$ cat config.mk
export PLATFORM = ihp-sg13g2
export DESIGN_NAME = sample_tick_gen_flat
export DESIGN_NICKNAME = d
export VERILOG_FILES = /design/src/rtl/sample_tick_gen_pkg.sv /design/src/rtl/sample_tick_gen_if.sv /design/src/rtl/sample_tick_gen_frac_accum.sv /design/src/rtl/sample_tick_gen.sv /design/src/flat_wrapper.sv
export SDC_FILE = /design/constraint.sdc
export NUM_CORES = 1
export LEC_CHECK = 0
export ABC_AREA = 1
export BUFFER_PORTS_ARGS = -buffer_cell sg13g2_buf_2
export CAP_MARGIN = 20
export CORE_UTILIZATION = 55
export CTS_CLUSTER_DIAMETER = 30
export CTS_CLUSTER_SIZE = 6
export DETAILED_ROUTE_END_ITERATION = 16
export PLACE_DENSITY = 0.75
export SKIP_LAST_GASP = 1
export SLEW_MARGIN = 25
export SYNTH_ARGS = -nofsm -noshare
export SYNTH_HDL_FRONTEND = slang
export SYNTH_SLANG_ARGS = --single-unit
$ cat constraint.sdc
create_clock -name clk -period 2.3 [get_ports clk]
set_input_delay 0.46 -clock clk [delete_from_list [all_inputs] [get_ports clk]]
set_output_delay 0.46 -clock clk [all_outputs]
set_load 0.1 [all_outputs]
$ cat src/rtl/sample_tick_gen_pkg.sv
// ---------------------------------------------------------------------------
// audio_clk_pkg
//   Shared definitions for the audio sample-rate tick generator.
//   - rate_sel_e : encoding of the runtime rate select (2 bits)
//   - RATE_HZ_*  : the four supported sample rates in Hz
//   - rate_hz()  : maps a rate select code to its rate in Hz
// ---------------------------------------------------------------------------
package audio_clk_pkg;

  typedef enum logic [1:0] {
    RATE_44K1  = 2'b00,
    RATE_48K   = 2'b01,
    RATE_96K   = 2'b10,
    RATE_22K05 = 2'b11
  } rate_sel_e;

  localparam int unsigned RATE_HZ_44K1  = 44_100;
  localparam int unsigned RATE_HZ_48K   = 48_000;
  localparam int unsigned RATE_HZ_96K   = 96_000;
  localparam int unsigned RATE_HZ_22K05 = 22_050;

  // Highest selectable rate; bounds the accumulator increment.
  localparam int unsigned RATE_HZ_MAX   = RATE_HZ_96K;

  function automatic int unsigned rate_hz(input rate_sel_e sel);
    int unsigned hz;
    case (sel)
      RATE_44K1:  hz = RATE_HZ_44K1;
      RATE_48K:   hz = RATE_HZ_48K;
      RATE_96K:   hz = RATE_HZ_96K;
      RATE_22K05: hz = RATE_HZ_22K05;
      default:    hz = RATE_HZ_44K1;
    endcase
    return hz;
  endfunction

endpackage

$ cat src/rtl/sample_tick_gen_if.sv
// ---------------------------------------------------------------------------
// sample_tick_gen_if
//   Control and tick bundle of the sample-rate tick generator.
//   Controls (into the generator):
//     en            run enable; low freezes all state
//     resync        single-cycle synchronous phase restart
//     rate_sel      requested rate (00=44.1k, 01=48k, 10=96k, 11=22.05k)
//   Status (out of the generator):
//     tick          one-cycle pulse at the sample rate
//     tick_os       one-cycle pulse at OS x the sample rate
//     sample_cnt    wrapping count of ticks since reset/resync
//     active_sel    rate currently in effect
//     rate_switched one-cycle pulse when a new rate takes effect
//   Modports: master = the generator, slave = the consumer/controller.
// ---------------------------------------------------------------------------
interface sample_tick_gen_if #(
  parameter int unsigned CNT_W = 16
);

  logic             en;
  logic             resync;
  logic [1:0]       rate_sel;
  logic             tick;
  logic             tick_os;
  logic [CNT_W-1:0] sample_cnt;
  logic [1:0]       active_sel;
  logic             rate_switched;

  modport master (
    input  en,
    input  resync,
    input  rate_sel,
    output tick,
    output tick_os,
    output sample_cnt,
    output active_sel,
    output rate_switched
  );

  modport slave (
    output en,
    output resync,
    output rate_sel,
    input  tick,
    input  tick_os,
    input  sample_cnt,
    input  active_sel,
    input  rate_switched
  );

endinterface

$ cat src/rtl/sample_tick_gen_frac_accum.sv
// ---------------------------------------------------------------------------
// frac_accum
//   Fractional (Bresenham) phase accumulator. Each enabled cycle adds inc to
//   the phase; whenever the sum reaches CLK_HZ the modulus is subtracted and
//   a wrap is produced. Because the remainder is carried, the long-term wrap
//   rate is exactly inc / CLK_HZ per cycle with no rounding drift.
//   Ports:
//     clk, reset  system clock, synchronous active-high reset
//     clear       synchronous phase restart (lower priority than reset)
//     en          advance enable; low holds the phase
//     inc         per-cycle phase increment (must be <= CLK_HZ/2)
//     wrap        registered one-cycle pulse, high the cycle after a wrap
//     wrap_now    combinational "this edge wraps" strobe, so the parent can
//                 register coincident pulses on the same edge as wrap
// ---------------------------------------------------------------------------
module frac_accum #(
  parameter int unsigned CLK_HZ = 50_000_000,
  parameter int unsigned ACC_W  = 27
) (
  input  logic             clk,
  input  logic             reset,
  input  logic             clear,
  input  logic             en,
  input  logic [ACC_W-1:0] inc,
  output logic             wrap,
  output logic             wrap_now
);

  // One extra bit so acc + inc never overflows before the compare.
  localparam logic [ACC_W:0] MODULUS = (ACC_W + 1)'(CLK_HZ);

  logic [ACC_W-1:0] acc_reg;
  logic [ACC_W-1:0] acc_next;
  logic [ACC_W:0]   sum;
  logic             wrap_reg;

  always_comb begin
    sum      = {1'b0, acc_reg} + {1'b0, inc};
    wrap_now = en & (sum >= MODULUS);
    acc_next = acc_reg;
    if (en) begin
      // acc < CLK_HZ and inc <= CLK_HZ/2, so a single subtraction suffices.
      acc_next = wrap_now ? ACC_W'(sum - MODULUS) : sum[ACC_W-1:0];
    end
  end

  always_ff @(posedge clk) begin
    if (reset) begin
      acc_reg  <= '0;
      wrap_reg <= 1'b0;
    end else if (clear) begin
      acc_reg  <= '0;
      wrap_reg <= 1'b0;
    end else begin
      acc_reg  <= acc_next;
      wrap_reg <= wrap_now;
    end
  end

  assign wrap = wrap_reg;

endmodule

$ cat src/rtl/sample_tick_gen.sv
// ---------------------------------------------------------------------------
// sample_tick_gen
//   Exact-average sample-rate enable generator for the synth datapath.
//   A fractional accumulator advancing by rate x OS per clock yields tick_os;
//   every OS-th tick_os is also a tick. Adds a wrapping sample counter and
//   phase-continuous rate switching that only lands on a tick boundary.
//   Ports:
//     clk    system clock (CLK_HZ)
//     reset  synchronous, active-high reset
//     bus    sample_tick_gen_if.master: en, resync, rate_sel in;
//            tick, tick_os, sample_cnt, active_sel, rate_switched out
//   All outputs are registered; pulses are high for the cycle following the
//   edge that produced them. Edge priority: reset > resync > en.
// ---------------------------------------------------------------------------
module sample_tick_gen
  import audio_clk_pkg::*;
#(
  parameter int unsigned CLK_HZ = 50_000_000,
  parameter int unsigned OS     = 4,
  parameter int unsigned ACC_W  = 27,
  parameter int unsigned CNT_W  = 16
) (
  input  logic              clk,
  input  logic              reset,
  sample_tick_gen_if.master bus
);

  localparam int unsigned    OS_W    = (OS > 1) ? $clog2(OS) : 1;
  localparam logic [OS_W-1:0] OS_LAST = OS_W'(OS - 1);

  // -------------------------------------------------------------------------
  // Elaboration-time sanity checks on the parameter set.
  // -------------------------------------------------------------------------
  if ((OS < 1) || ((64'(OS) * 64'(RATE_HZ_MAX)) > (64'(CLK_HZ) / 64'd2))) begin : g_bad_os
    $error("sample_tick_gen: OS must be >= 1 and OS*96000 <= CLK_HZ/2");
  end

  if ((64'd1 << ACC_W) <= (64'd2 * 64'(CLK_HZ))) begin : g_bad_acc_w
    $error("sample_tick_gen: ACC_W too small, need 2^ACC_W > 2*CLK_HZ");
  end

  // -------------------------------------------------------------------------
  // Per-rate increments, folded to constants at elaboration.
  // -------------------------------------------------------------------------
  logic [ACC_W-1:0] inc_table [4];

  for (genvar gi = 0; gi < 4; gi++) begin : g_inc
    localparam logic [ACC_W-1:0] INC =
      ACC_W'(64'(rate_hz(rate_sel_e'(2'(gi)))) * 64'(OS));
    assign inc_table[gi] = INC;
  end

  // -------------------------------------------------------------------------
  // State
  // -------------------------------------------------------------------------
  logic [OS_W-1:0]  os_cnt_reg;
  logic [OS_W-1:0]  os_cnt_next;
  logic [CNT_W-1:0] sample_cnt_reg;
  logic [CNT_W-1:0] sample_cnt_next;
  logic [1:0]       active_sel_reg;
  logic [1:0]       active_sel_next;
  logic             tick_reg;
  logic             rate_switched_reg;

  logic [ACC_W-1:0] inc;
  logic             wrap_now;
  logic             accum_wrap;
  logic             os_last;
  logic             tick_now;
  logic             switch_req;
  logic             switch_now;

  // Increment follows the registered active rate, so a rate applied on a
  // tick edge only changes the step from the following edge onwards.
  assign inc = inc_table[active_sel_reg];

  frac_accum #(
    .CLK_HZ (CLK_HZ),
    .ACC_W  (ACC_W)
  ) u_accum (
    .clk      (clk),
    .reset    (reset),
    .clear    (bus.resync),
    .en       (bus.en),
    .inc      (inc),
    .wrap     (accum_wrap),
    .wrap_now (wrap_now)
  );

  // -------------------------------------------------------------------------
  // Next-state logic
  // -------------------------------------------------------------------------
  always_comb begin
    os_last         = (os_cnt_reg == OS_LAST);
    tick_now        = wrap_now & os_last;

    os_cnt_next     = os_cnt_reg;
    if (wrap_now) begin
      os_cnt_next = os_last ? '0 : os_cnt_reg + 1'b1;
    end

    sample_cnt_next = tick_now ? sample_cnt_reg + 1'b1 : sample_cnt_reg;

    // A differing request is held off while running and lands only on a
    // tick edge; while stopped there is no phase to protect, so it lands at
    // once. Evaluating the live rate_sel at that edge gives "latest wins"
    // and drops a request that has returned to the active rate.
    switch_req      = (bus.rate_sel != active_sel_reg);
    switch_now      = switch_req & (~bus.en | tick_now);
    active_sel_next = switch_now ? bus.rate_sel : active_sel_reg;
  end

  // -------------------------------------------------------------------------
  // Registers
  // -------------------------------------------------------------------------
  always_ff @(posedge clk) begin
    if (reset) begin
      os_cnt_reg        <= '0;
      sample_cnt_reg    <= '0;
      active_sel_reg    <= 2'b00;
      tick_reg          <= 1'b0;
      rate_switched_reg <= 1'b0;
    end else if (bus.resync) begin
      // Restart phase at the requested rate without a switch pulse.
      os_cnt_reg        <= '0;
      sample_cnt_reg    <= '0;
      active_sel_reg    <= bus.rate_sel;
      tick_reg          <= 1'b0;
      rate_switched_reg <= 1'b0;
    end else begin
      os_cnt_reg        <= os_cnt_next;
      sample_cnt_reg    <= sample_cnt_next;
      active_sel_reg    <= active_sel_next;
      tick_reg          <= tick_now;
      rate_switched_reg <= switch_now;
    end
  end

  assign bus.tick          = tick_reg;
  assign bus.tick_os       = accum_wrap;
  assign bus.sample_cnt    = sample_cnt_reg;
  assign bus.active_sel    = active_sel_reg;
  assign bus.rate_switched = rate_switched_reg;

endmodule

$ cat src/flat_wrapper.sv
// flat-port wrapper written by rule: the top's interface ports become plain ports
module sample_tick_gen_flat import audio_clk_pkg::*;
#(
  parameter int unsigned CLK_HZ = 50_000_000,
  parameter int unsigned OS     = 4,
  parameter int unsigned ACC_W  = 27,
  parameter int unsigned CNT_W  = 16
)
  (clk, reset, bus_en, bus_resync, bus_rate_sel, bus_tick, bus_tick_os, bus_sample_cnt, bus_active_sel, bus_rate_switched);
  sample_tick_gen_if #(.CNT_W(CNT_W)) bus_i ();
  input  logic clk;
  input  logic reset;
  input wire logic [$bits(bus_i.en)-1:0] bus_en;
  input wire logic [$bits(bus_i.resync)-1:0] bus_resync;
  input wire logic [$bits(bus_i.rate_sel)-1:0] bus_rate_sel;
  output wire logic [$bits(bus_i.tick)-1:0] bus_tick;
  output wire logic [$bits(bus_i.tick_os)-1:0] bus_tick_os;
  output wire logic [$bits(bus_i.sample_cnt)-1:0] bus_sample_cnt;
  output wire logic [$bits(bus_i.active_sel)-1:0] bus_active_sel;
  output wire logic [$bits(bus_i.rate_switched)-1:0] bus_rate_switched;
  assign bus_i.en = bus_en;
  assign bus_i.resync = bus_resync;
  assign bus_i.rate_sel = bus_rate_sel;
  assign bus_tick = bus_i.tick;
  assign bus_tick_os = bus_i.tick_os;
  assign bus_sample_cnt = bus_i.sample_cnt;
  assign bus_active_sel = bus_i.active_sel;
  assign bus_rate_switched = bus_i.rate_switched;
  sample_tick_gen #(.CLK_HZ(CLK_HZ), .OS(OS), .ACC_W(ACC_W), .CNT_W(CNT_W)) u_core (.clk(clk), .reset(reset), .bus(bus_i));
endmodule
==> results of run 1 <==
==> worst max-delay path: stages (launching register included) <==
cell and delay, ns:
dfrbpq_2 0.25, buf_1 0.10, nor2_2 0.06, buf_8 0.08, nor2_1 0.08, nand2b_1 0.10, nor2_1 0.05, a221oi_1 0.19
nand2_2 0.11, nand2_2 0.04, nand2_2 0.05, nand3_1 0.05, nand2_2 0.09, nand3_1 0.08, buf_1 0.10, nand2_1 0.09
nor2_2 0.07, nand3_1 0.13, nand2_2 0.07, nand2_2 0.06, nand2_2 0.05, nand2_2 0.06, nor2_2 0.08, buf_8 0.10
buf_2 0.08, buf_8 0.07, and3_1 0.11, nor3_2 0.03
==> cell type report <==
class	count	area (µm²)
flip-flops and latches	47	2306
fillers	452	2399
inverters	54	328.4
repair buffers	147	1297
multi-input cells	315	3197
clock buffers	15	174.2
clock inverters	1	5.443
tie cells	47	341.1
==> power by group through the flow <==
| stage | combinational [mW] | clock, mW | sequential [mW] |
|---|---|---|---|
| 4_1_cts | 0.295 | 0.376 | 1.14 |
| 3_3_place_gp | 0.282 | 0 | 1.15 |
| 6_report | 0.313 | 0.364 | 1.14 |
| 3_5_place_dp | 0.288 | 0 | 1.15 |
| 5_1_grt | 0.346 | 0.405 | 1.14 |
| 2_1_floorplan | 0.182 | 0 | 1.16 |
==> timing repair <==
action / in CTS / in global routing
pin swaps: 20 / 22
gates cloned: 0 / 0
gates resized for setup: 18 / 35
setup endpoints to repair: 40 / 43
setup buffers: 20 / 11
==> per-stage QoR <==
stage,utilization (%),power [mW],cells
5_1_grt,76.13,1.887,626
3_3_place_gp,69.54,1.432,583
3_5_place_dp,69.54,1.439,583
2_1_floorplan,-,1.343,474
6_report,76.13,1.813,626
4_1_cts,74.07,1.807,618
==> kinds of logic (layout without fill, tap and decap cells) <==
group / count (synthesis) / in the layout / share of synthesized area [%]
flops: 47 / 47 / 39.77
other cells: 1 / 47 / 0.1254
compound gates: 72 / 72 / 12.06
simple gates: 210 / 210 / 32.00
buf+inv: 65 / 217 / 7.772
xor+xnor: 33 / 33 / 8.273
==> per-layer routing <==
metal | track usage [%] | vias up | routed length (µm)
Metal5 | 0 | - | 6
Metal3 | 12.03 | 85 | 4617
Metal1 | - | 1745 | -
Metal4 | 0.2682 | 3 | 526
Metal2 | 23.23 | 1445 | 6496
==> worst paths after layout <==
| kind | start | to | slack [ns] | depth (start not counted) |
|---|---|---|---|---|
| setup / recovery | u_core.bus.active_sel[1] | u_core.bus.sample_cnt[13] | -0.28 | 27 |
| hold / removal | u_core.u_accum.acc_reg[26] | u_core.u_accum.acc_reg[26] | 0.30 | 2 |
| setup reg to reg | u_core.bus.active_sel[1] | u_core.bus.sample_cnt[13] | -0.28 | 27 |
| hold reg to reg | u_core.u_accum.acc_reg[26] | u_core.u_accum.acc_reg[26] | 0.30 | 2 |
==> cells in the mapped netlist, types with 6 or more instances <==
cell      instances  area, µm²
nand2_1          62      450.0
o21ai_1          23      208.7
nand3_1          17      154.2
nor2_1           47      341.1
dfrbpq_1         47       2302
nor3_1           17      154.2
nor2_2            9      97.98
xnor2_1          21      304.8
xor2_1           12      174.2
nand2_2          16      174.2
buf_1             9      65.32
nor3_2           10      163.3
nor2b_1          13      117.9
nand2b_1          8      72.58
a21oi_1          39      353.8
inv_1            50      272.2
a21oi_2           6      87.09
==> metrics.cfg, run 1 <==
[synth]
synth_ff_type = dfrbpq_1
avgSynthCellArea_um2 = 13.53
synth_cell_types = 31
ys_warn_count = 1
synth_seq_area_share_pct = 39.77
synth-seq-cells = 47
synth_area_mm2 = 0.005790
syn_inst = 428

[global_routing]
first_global_vias = 3231
grt_usage_pct = 8.513
overflow = 0
grt_first_pass_wirelength_um = 18910
antenna_found_initial = 0
grt_max_degree = 9

[worst_setup_path]
critPathMaxFanout = 8
critPathKind = reg2reg
startpoint_type = flip-flop
arrival_ns = 2.69
endpoint_kind = flip-flop
required_ns = 2.41

[power_and_ir_drop]
powerDensity_mw_per_mm2 = 237.1
pwr-share-clk_pct = 20.1
p_comb_share_pct = 17.3
swShare_pct = 21.35
p_int_mw = 1.426
p_seq_share_pct = 62.7
vdd_drop_max_v = 0.003563
p_switching_uw = 387.1
total_leakage_power_nw = 195.5

[job]
cap_violations = 0

[sta]
grt_setup_unrepaired = true
fin_crit_sh_pct = 112.0
setup_viol = 42
fin_skew_ns = 0.006755
fmax_ghz = 0.3881
slew_violations = 0
hold_ws_ns = 0.3002
setup_slack_ns = -0.2766
slew_headroom_pct = 90.16
drv_fanout = 0
period_minus_slack_ns = 2.577
worst_pin_slew_ns = 0.2468
setup-tns-final_ns = -8.915
hold_viol_final = 0

[cells_and_area]
layout.cells.most_common = buf_1
final_cell_mix = buf_1 (109), nand2_1 (53), inv_1 (48)
nNetsFinal = 627
fin_area_mm2 = 0.007650
antenna_cells = 0
layout-drive-gt1-share_pct = 22.84
areaGrowthSynthToFinish_pct = 32.12
largest_reg_flops = 24

[clocking]
clk_pin_slew_ns = 0.05
insertion_delay_ns = 0.23
root_buffer = buf_4
htreeDepth = 3
cts-buffers-inserted = 9
holdBufCountCts = 0
clk_path_buf_depth = 2
numClockSinks = 47
cts_tree = done

[die]
fp.dieW_um = 137.6
initial_core_util_pct = 57.62
die-area_mm2 = 0.01893
core_mm2 = 0.01005
die_h_um = 137.6
rows = 26
io_pins = 27
nWellTaps = 0

[placement]
dpl.hpwl_um = 8707
gp_congestion = 0.4701
dp_slack_ns = -0.2225
post_dp_cell_area_mm2 = 0.006987
port_buffers = 26

[drt]
antenna_left = 0
routed_wl_um = 11650
drt_iter0_markers = 240
drc = 0
vias_per_cell = 5.236
detail_route.wl_per_cell_um = 18.60
first_pass_iters = 4
vias = 3278

[run_status]
violations = setup timing
status = finished with violations

[hold_path]
hp-class = reg2reg

No activity file was read; power rests on OpenSTA's default activity.
==> run 2, diff against run 1 <==
==> constraint.sdc (replaced) <==
create_clock -name clk -period 2.3 [get_ports clk]
set_input_delay 0.69 -clock clk [delete_from_list [all_inputs] [get_ports clk]]
set_output_delay 0.69 -clock clk [all_outputs]
set_load 0.1 [all_outputs]
==> metrics.cfg, run 2 (synthesized netlist as in run 1, its figures left out) <==
[run_status]
status = finished with violations
violations = setup timing

[drt]
detail_route.wl_per_cell_um = 18.55  ; -0.29%
drt_iter0_markers = 316  ; +32%
vias_per_cell = 5.228  ; -0.15%
drc = 0  ; unchanged
routed_wl_um = 11780  ; +1.1%
vias = 3320  ; +1.3%
first_pass_iters = 4  ; unchanged
antenna_left = 0  ; unchanged

[worst_setup_path]
slowest_stage = dfrbpq_2
startpoint_type = flip-flop
endpoint_kind = flip-flop
critPathKind = reg2reg
startpoint = u_core.bus.active_sel[1]
critPathMaxFanout = 7  ; -1
critical_path.max_stage_delay_ns = 0.26  ; about the same
arrival_ns = 2.77  ; +0.08 ns
required_ns = 2.41  ; about the same
critical-path-top-delay-family = simple AND/OR/NAND/NOR gates
cp_num_buf_inv = 3  ; -3
r2r_start = u_core.bus.active_sel[1]

[cells_and_area]
antenna_cells = 0  ; unchanged
final_cell_mix = buf_1 (121), nand2_1 (52), inv_1 (50)
nNetsFinal = 636  ; +1.4%
layout-drive-gt1-share_pct = 21.57  ; -1.3 points
areaGrowthSynthToFinish_pct = 31.96
layout.cells.most_common = buf_1
layout.cells.non_filler = 635  ; +1.4%
largest_reg_flops = 24  ; unchanged

[clocking]
htreeDepth = 3  ; unchanged
insertion_delay_ns = 0.24  ; about the same
cts_tree = done
clk_path_buf_depth = 2  ; unchanged
holdBufCountCts = 0  ; unchanged
cts-buffers-inserted = 9  ; unchanged
numClockSinks = 47  ; unchanged
clk_pin_slew_ns = 0.05  ; about the same
root_buffer = buf_4

[global_routing]
grt_first_pass_wirelength_um = 18950  ; +0.19%
grt_max_degree = 9  ; unchanged
first_global_vias = 3295  ; +2.0%
antenna_found_initial = 0  ; unchanged
grt_usage_pct = 8.518  ; about the same
overflow = 0  ; unchanged

[sta]
fmax_ghz = 0.3755  ; -3.3%
grt_setup_unrepaired = true
setup_viol = 42  ; unchanged
worst_pin_slew_ns = 0.2549  ; +0.008035 ns
period_minus_slack_ns = 2.663  ; +0.08656 ns
setup-tns-final_ns = -10.97  ; -2.058 ns
fin_crit_sh_pct = 115.8  ; +3.8 points
slew_headroom_pct = 89.84  ; -0.32 points
setup_slack_ns = -0.3632  ; -0.08656 ns
hold_ws_ns = 0.3111  ; +0.01090 ns
drv_fanout = 0  ; unchanged
hold_viol_final = 0  ; unchanged
fin_skew_ns = 0.008840  ; +0.002085 ns
slew_violations = 0  ; unchanged

[die]
core_mm2 = 0.01005  ; unchanged
initial_core_util_pct = 57.62  ; unchanged
io_pins = 27  ; unchanged
nWellTaps = 0  ; unchanged
die-area_mm2 = 0.01893  ; unchanged
die_h_um = 137.6  ; unchanged
fp.dieW_um = 137.6  ; unchanged
rows = 26  ; unchanged

[placement]
port_buffers = 26  ; unchanged
gp_congestion = 0.4731  ; +0.64%
dpl.hpwl_um = 8470  ; -2.7%
placed_cells = 586  ; +0.51%
dp_slack_ns = -0.1719  ; +0.05059 ns

[power_and_ir_drop]
powerDensity_mw_per_mm2 = 238.3  ; +0.53%
vdd_drop_max_v = 0.002672  ; -25%
total_leakage_power_nw = 191.1  ; -2.3%

[job]
cap_violations = 0  ; unchanged

[hold_path]
hp-class = reg2reg
min-delay-start = u_core.bus.sample_cnt[12]

-- run 2: changes by cell type in the layout (fill, tap and decap cells not counted), moves of 2 or more --
| cell | before | now |
|---|---|---|
| buf_1 | 109 | 121 |
| inv_1 | 48 | 50 |
| buf_8 | 10 | 5 |
| nor3_1 | 12 | 10 |
| nor3_2 | 15 | 17 |
| nor2_1 | 36 | 40 |
| inv_2 | 5 | 3 |
| nor2_2 | 20 | 16 |
| buf_4 | 10 | 12 |
-- run 2: final timing paths --
path         cells after the start                   endpoint  slack (ns)
max                             28   u_core.bus.sample_cnt[8]       -0.36
min                              2  u_core.bus.sample_cnt[12]        0.31
max reg2reg                     28   u_core.bus.sample_cnt[8]       -0.36
min reg2reg                      2  u_core.bus.sample_cnt[12]        0.31
-- run 2: power breakdown --
part / switching (mW) / total, mW / internal [mW]
combinational: 0.186 / 0.314 / 0.127
sequential: 0.0117 / 1.14 / 1.12
clock: 0.196 / 0.371 / 0.175
total: 0.394 / 1.82 / 1.43
-- run 2: worst register-to-register path: cells and delay by family (launching register included) --
family,cells,stage delay [ns]
and+or+nand+nor,23,1.72
buffers and inverters,3,0.30
DFF,1,0.26
xor gates and xnor gates,2,0.24
-- run 2: metal layers --
metal   GRT usage [%]  routed length (µm)
Metal2          23.82                6528
Metal3          11.66                4575
Metal4         0.1950                 675
Metal5              0                   0
-- run 2: cell type report --
cell class,instances,area [µm²]
multi-input cells,315,3201
repair buffers,156,1295
tie cells,47,341.1
fillers,476,2408
inverters,54,317.5
clock inverters,1,5.443
clock buffers,15,174.2
flip-flops and latches,47,2306
-- run 2: stage by stage --
step	util [%]	instance area, µm²	total power [mW]
after CTS	74.29	7464	1.812
after global placement	69.92	7025	1.432
final	76.04	7640	1.821
after detailed placement	69.92	7025	1.436
after floorplan	-	6142	1.343
after global routing	76.04	7640	1.895
-- run 2: timing repair --
action                                  in CTS  in global routing
resized for setup                           20                 25
endpoints found under the setup margin      39                 43
pin swaps                                   10                 18
setup buffers                               27                 11
==> run 3, diff against run 2 <==
--- a/config.mk
+++ b/config.mk
@@ -8,13 +8,12 @@
 export ABC_AREA = 1
 export BUFFER_PORTS_ARGS = -buffer_cell sg13g2_buf_2
 export CAP_MARGIN = 20
-export CORE_UTILIZATION = 55
+export CORE_UTILIZATION = 30
 export CTS_CLUSTER_DIAMETER = 30
 export CTS_CLUSTER_SIZE = 6
 export DETAILED_ROUTE_END_ITERATION = 16
-export PLACE_DENSITY = 0.75
+export PLACE_DENSITY = 0.44
 export SKIP_LAST_GASP = 1
-export SLEW_MARGIN = 25
 export SYNTH_ARGS = -nofsm -noshare
 export SYNTH_HDL_FRONTEND = slang
 export SYNTH_SLANG_ARGS = --single-unit
==> metrics.cfg, run 3 (synthesized netlist as in run 1, its figures left out) <==
[worst_setup_path]
startpoint = u_core.bus.active_sel[1]
required_ns = 2.41  ; about the same
critical_path.max_stage_delay_ns = 0.25  ; about the same
critPathMaxFanout = 7  ; unchanged
arrival_ns = 2.64  ; -0.13 ns
cp_common_cell = nand2_2
startpoint_type = flip-flop
endpoint_kind = flip-flop
r2r_start = u_core.bus.active_sel[1]
critPathKind = reg2reg
slowest_stage = dfrbpq_2

[die]
rows = 36  ; +38%
nWellTaps = 0  ; unchanged
die-area_mm2 = 0.03025  ; +60%
core_mm2 = 0.01881  ; +87%
fp.dieW_um = 173.9  ; +26%
die_h_um = 173.9  ; +26%
io_pins = 27  ; unchanged
initial_core_util_pct = 30.78  ; -27 points

[sta]
worst_pin_slew_ns = 0.2310  ; -0.02386 ns
slew_headroom_pct = 90.79  ; +0.95 points
setup_viol = 40  ; -4.8%
grt_setup_unrepaired = true
fin_crit_sh_pct = 109.7  ; -6.1 points
fin_skew_ns = 0.007849  ; -0.0009909 ns
slew_violations = 0  ; unchanged
setup_slack_ns = -0.2225  ; +0.1407 ns
fmax_ghz = 0.3964  ; +5.6%
drv_fanout = 0  ; unchanged
period_minus_slack_ns = 2.523  ; -0.1407 ns
hold_viol_final = 0  ; unchanged

[drt]
antenna_left = 0  ; unchanged
vias = 3243  ; -2.3%
drt_iter0_markers = 121  ; -62%
drc = 0  ; unchanged
vias_per_cell = 4.884  ; -6.6%
routed_wl_um = 11780  ; about the same
first_pass_iters = 4  ; unchanged
detail_route.wl_per_cell_um = 17.74  ; -4.4%

[cells_and_area]
regArea_mm2 = 0.002306  ; unchanged
multi_input_area_mm2 = 0.003170  ; -0.96%
fin_area_mm2 = 0.007806  ; +2.2%
antenna_cells = 0  ; unchanged
largest_reg_flops = 24  ; unchanged
final_cell_mix = buf_1 (151), nand2_1 (51), inv_1 (50)
nNetsFinal = 665  ; +4.6%
fillers = 1237  ; +160%
areaGrowthSynthToFinish_pct = 34.82
layout-drive-gt1-share_pct = 19.58  ; -2.0 points
layout.cells.most_common = buf_1
layout.cells.non_filler = 664  ; +4.6%

[run_status]
status = finished with violations
violations = setup timing

[clocking]
root_buffer = buf_4
cts_tree = done
htreeDepth = 3  ; unchanged
clk_path_buf_depth = 2  ; unchanged
cts-buffers-inserted = 9  ; unchanged
clk_pin_slew_ns = 0.05  ; about the same
numClockSinks = 47  ; unchanged
insertion_delay_ns = 0.24  ; about the same

[hold_path]
hp-class = reg2reg
min-delay-start = u_core.u_accum.acc_reg[26]

[placement]
port_buffers = 26  ; unchanged
gp_congestion = 0.4682  ; -1.0%
post_dp_cell_area_mm2 = 0.007096  ; +1.0%
placed_cells = 595  ; +1.5%
dpl.hpwl_um = 8951  ; +5.7%

[job]
cap_violations = 0  ; unchanged

[global_routing]
grt_first_pass_wirelength_um = 19880  ; +4.9%
grt_max_degree = 9  ; unchanged
first_global_vias = 3354  ; +1.8%
antenna_found_initial = 0  ; unchanged
grt_usage_pct = 5.573  ; -2.9 points
overflow = 0  ; unchanged

[power_and_ir_drop]
total_leakage_power_nw = 711.0  ; +270%
powerDensity_mw_per_mm2 = 238.2  ; about the same
power_mw = 1.859  ; +2.1%
vdd_drop_max_v = 0.004781  ; +79%

run 3: changes by cell type in the layout (fill, tap and decap cells not counted), moves of 3 or more:
cell and change:
buf_1 +30, a21oi_1 +5, a21oi_2 -5, buf_8 -3, nor2_1 +3, nor2_2 -3
run 3: worst max-delay path, delay by kind of cell (launching register included):
kind,cells,cell delay [ns]
simple gates,21,1.40
buf+inv,4,0.40
flops,1,0.25
xor+xnor,2,0.21
compound gates,1,0.14
run 3: per-stage QoR:
step	setup TNS [ns]	setup slack [ns]	utilization (%)	hold WS (ns)
floorplan	-9.436	-0.3687	-	0.2549
global route	-16.21	-0.4568	41.49	0.3075
global placement	-5.774	-0.1961	37.72	0.2681
CTS	-4.080	-0.1495	40.63	0.2839
detailed placement	-5.493	-0.2045	37.72	0.2687
finish	-6.300	-0.2225	41.49	0.2860
run 3: path summary, 6_finish.rpt:
| kind | depth (start not counted) | to | slack [ns] |
|---|---|---|---|
| worst min-delay path | 2 | u_core.u_accum.acc_reg[26] | 0.29 |
| worst max register to register | 28 | u_core.bus.sample_cnt[4] | -0.22 |
| worst max-delay path | 28 | u_core.bus.sample_cnt[4] | -0.22 |
| worst min register to register | 2 | u_core.u_accum.acc_reg[26] | 0.29 |
run 3: per-layer routing:
layer / vias to the layer above / wire length, µm / global-route usage (%) / part of all wire [%]
Metal1: 1831 / - / - / -
Metal2: 1373 / 6638 / 14.32 / 56
Metal3: 39 / 4894 / 8.623 / 42
Metal4: 0 / 244 / 0 / 2.1
Metal5: - / 0 / 0 / 0
run 3: area by class of cell:
class | count | share of cell area, %
clock buffer | 15 | 2.232
clock inverter | 1 | 0.06973
inverter | 54 | 4.068
multi-input combinational | 315 | 40.61
sequential | 47 | 29.54
tie | 47 | 4.370
timing repair buffer | 185 | 19.11
run 3: timing repair:
action                     CTS  global route
setup endpoints to repair   40            43
gates resized for setup     15            18
pin swaps                   12            22
setup buffers               43            13
hold buffers                 0             0
run 3: power breakdown:
part	switching [mW]	internal, mW	total (mW)
Sequential	0.0114	1.12	1.14
Combinational	0.197	0.151	0.347
Clock	0.201	0.175	0.376
Total	0.409	1.45	1.86
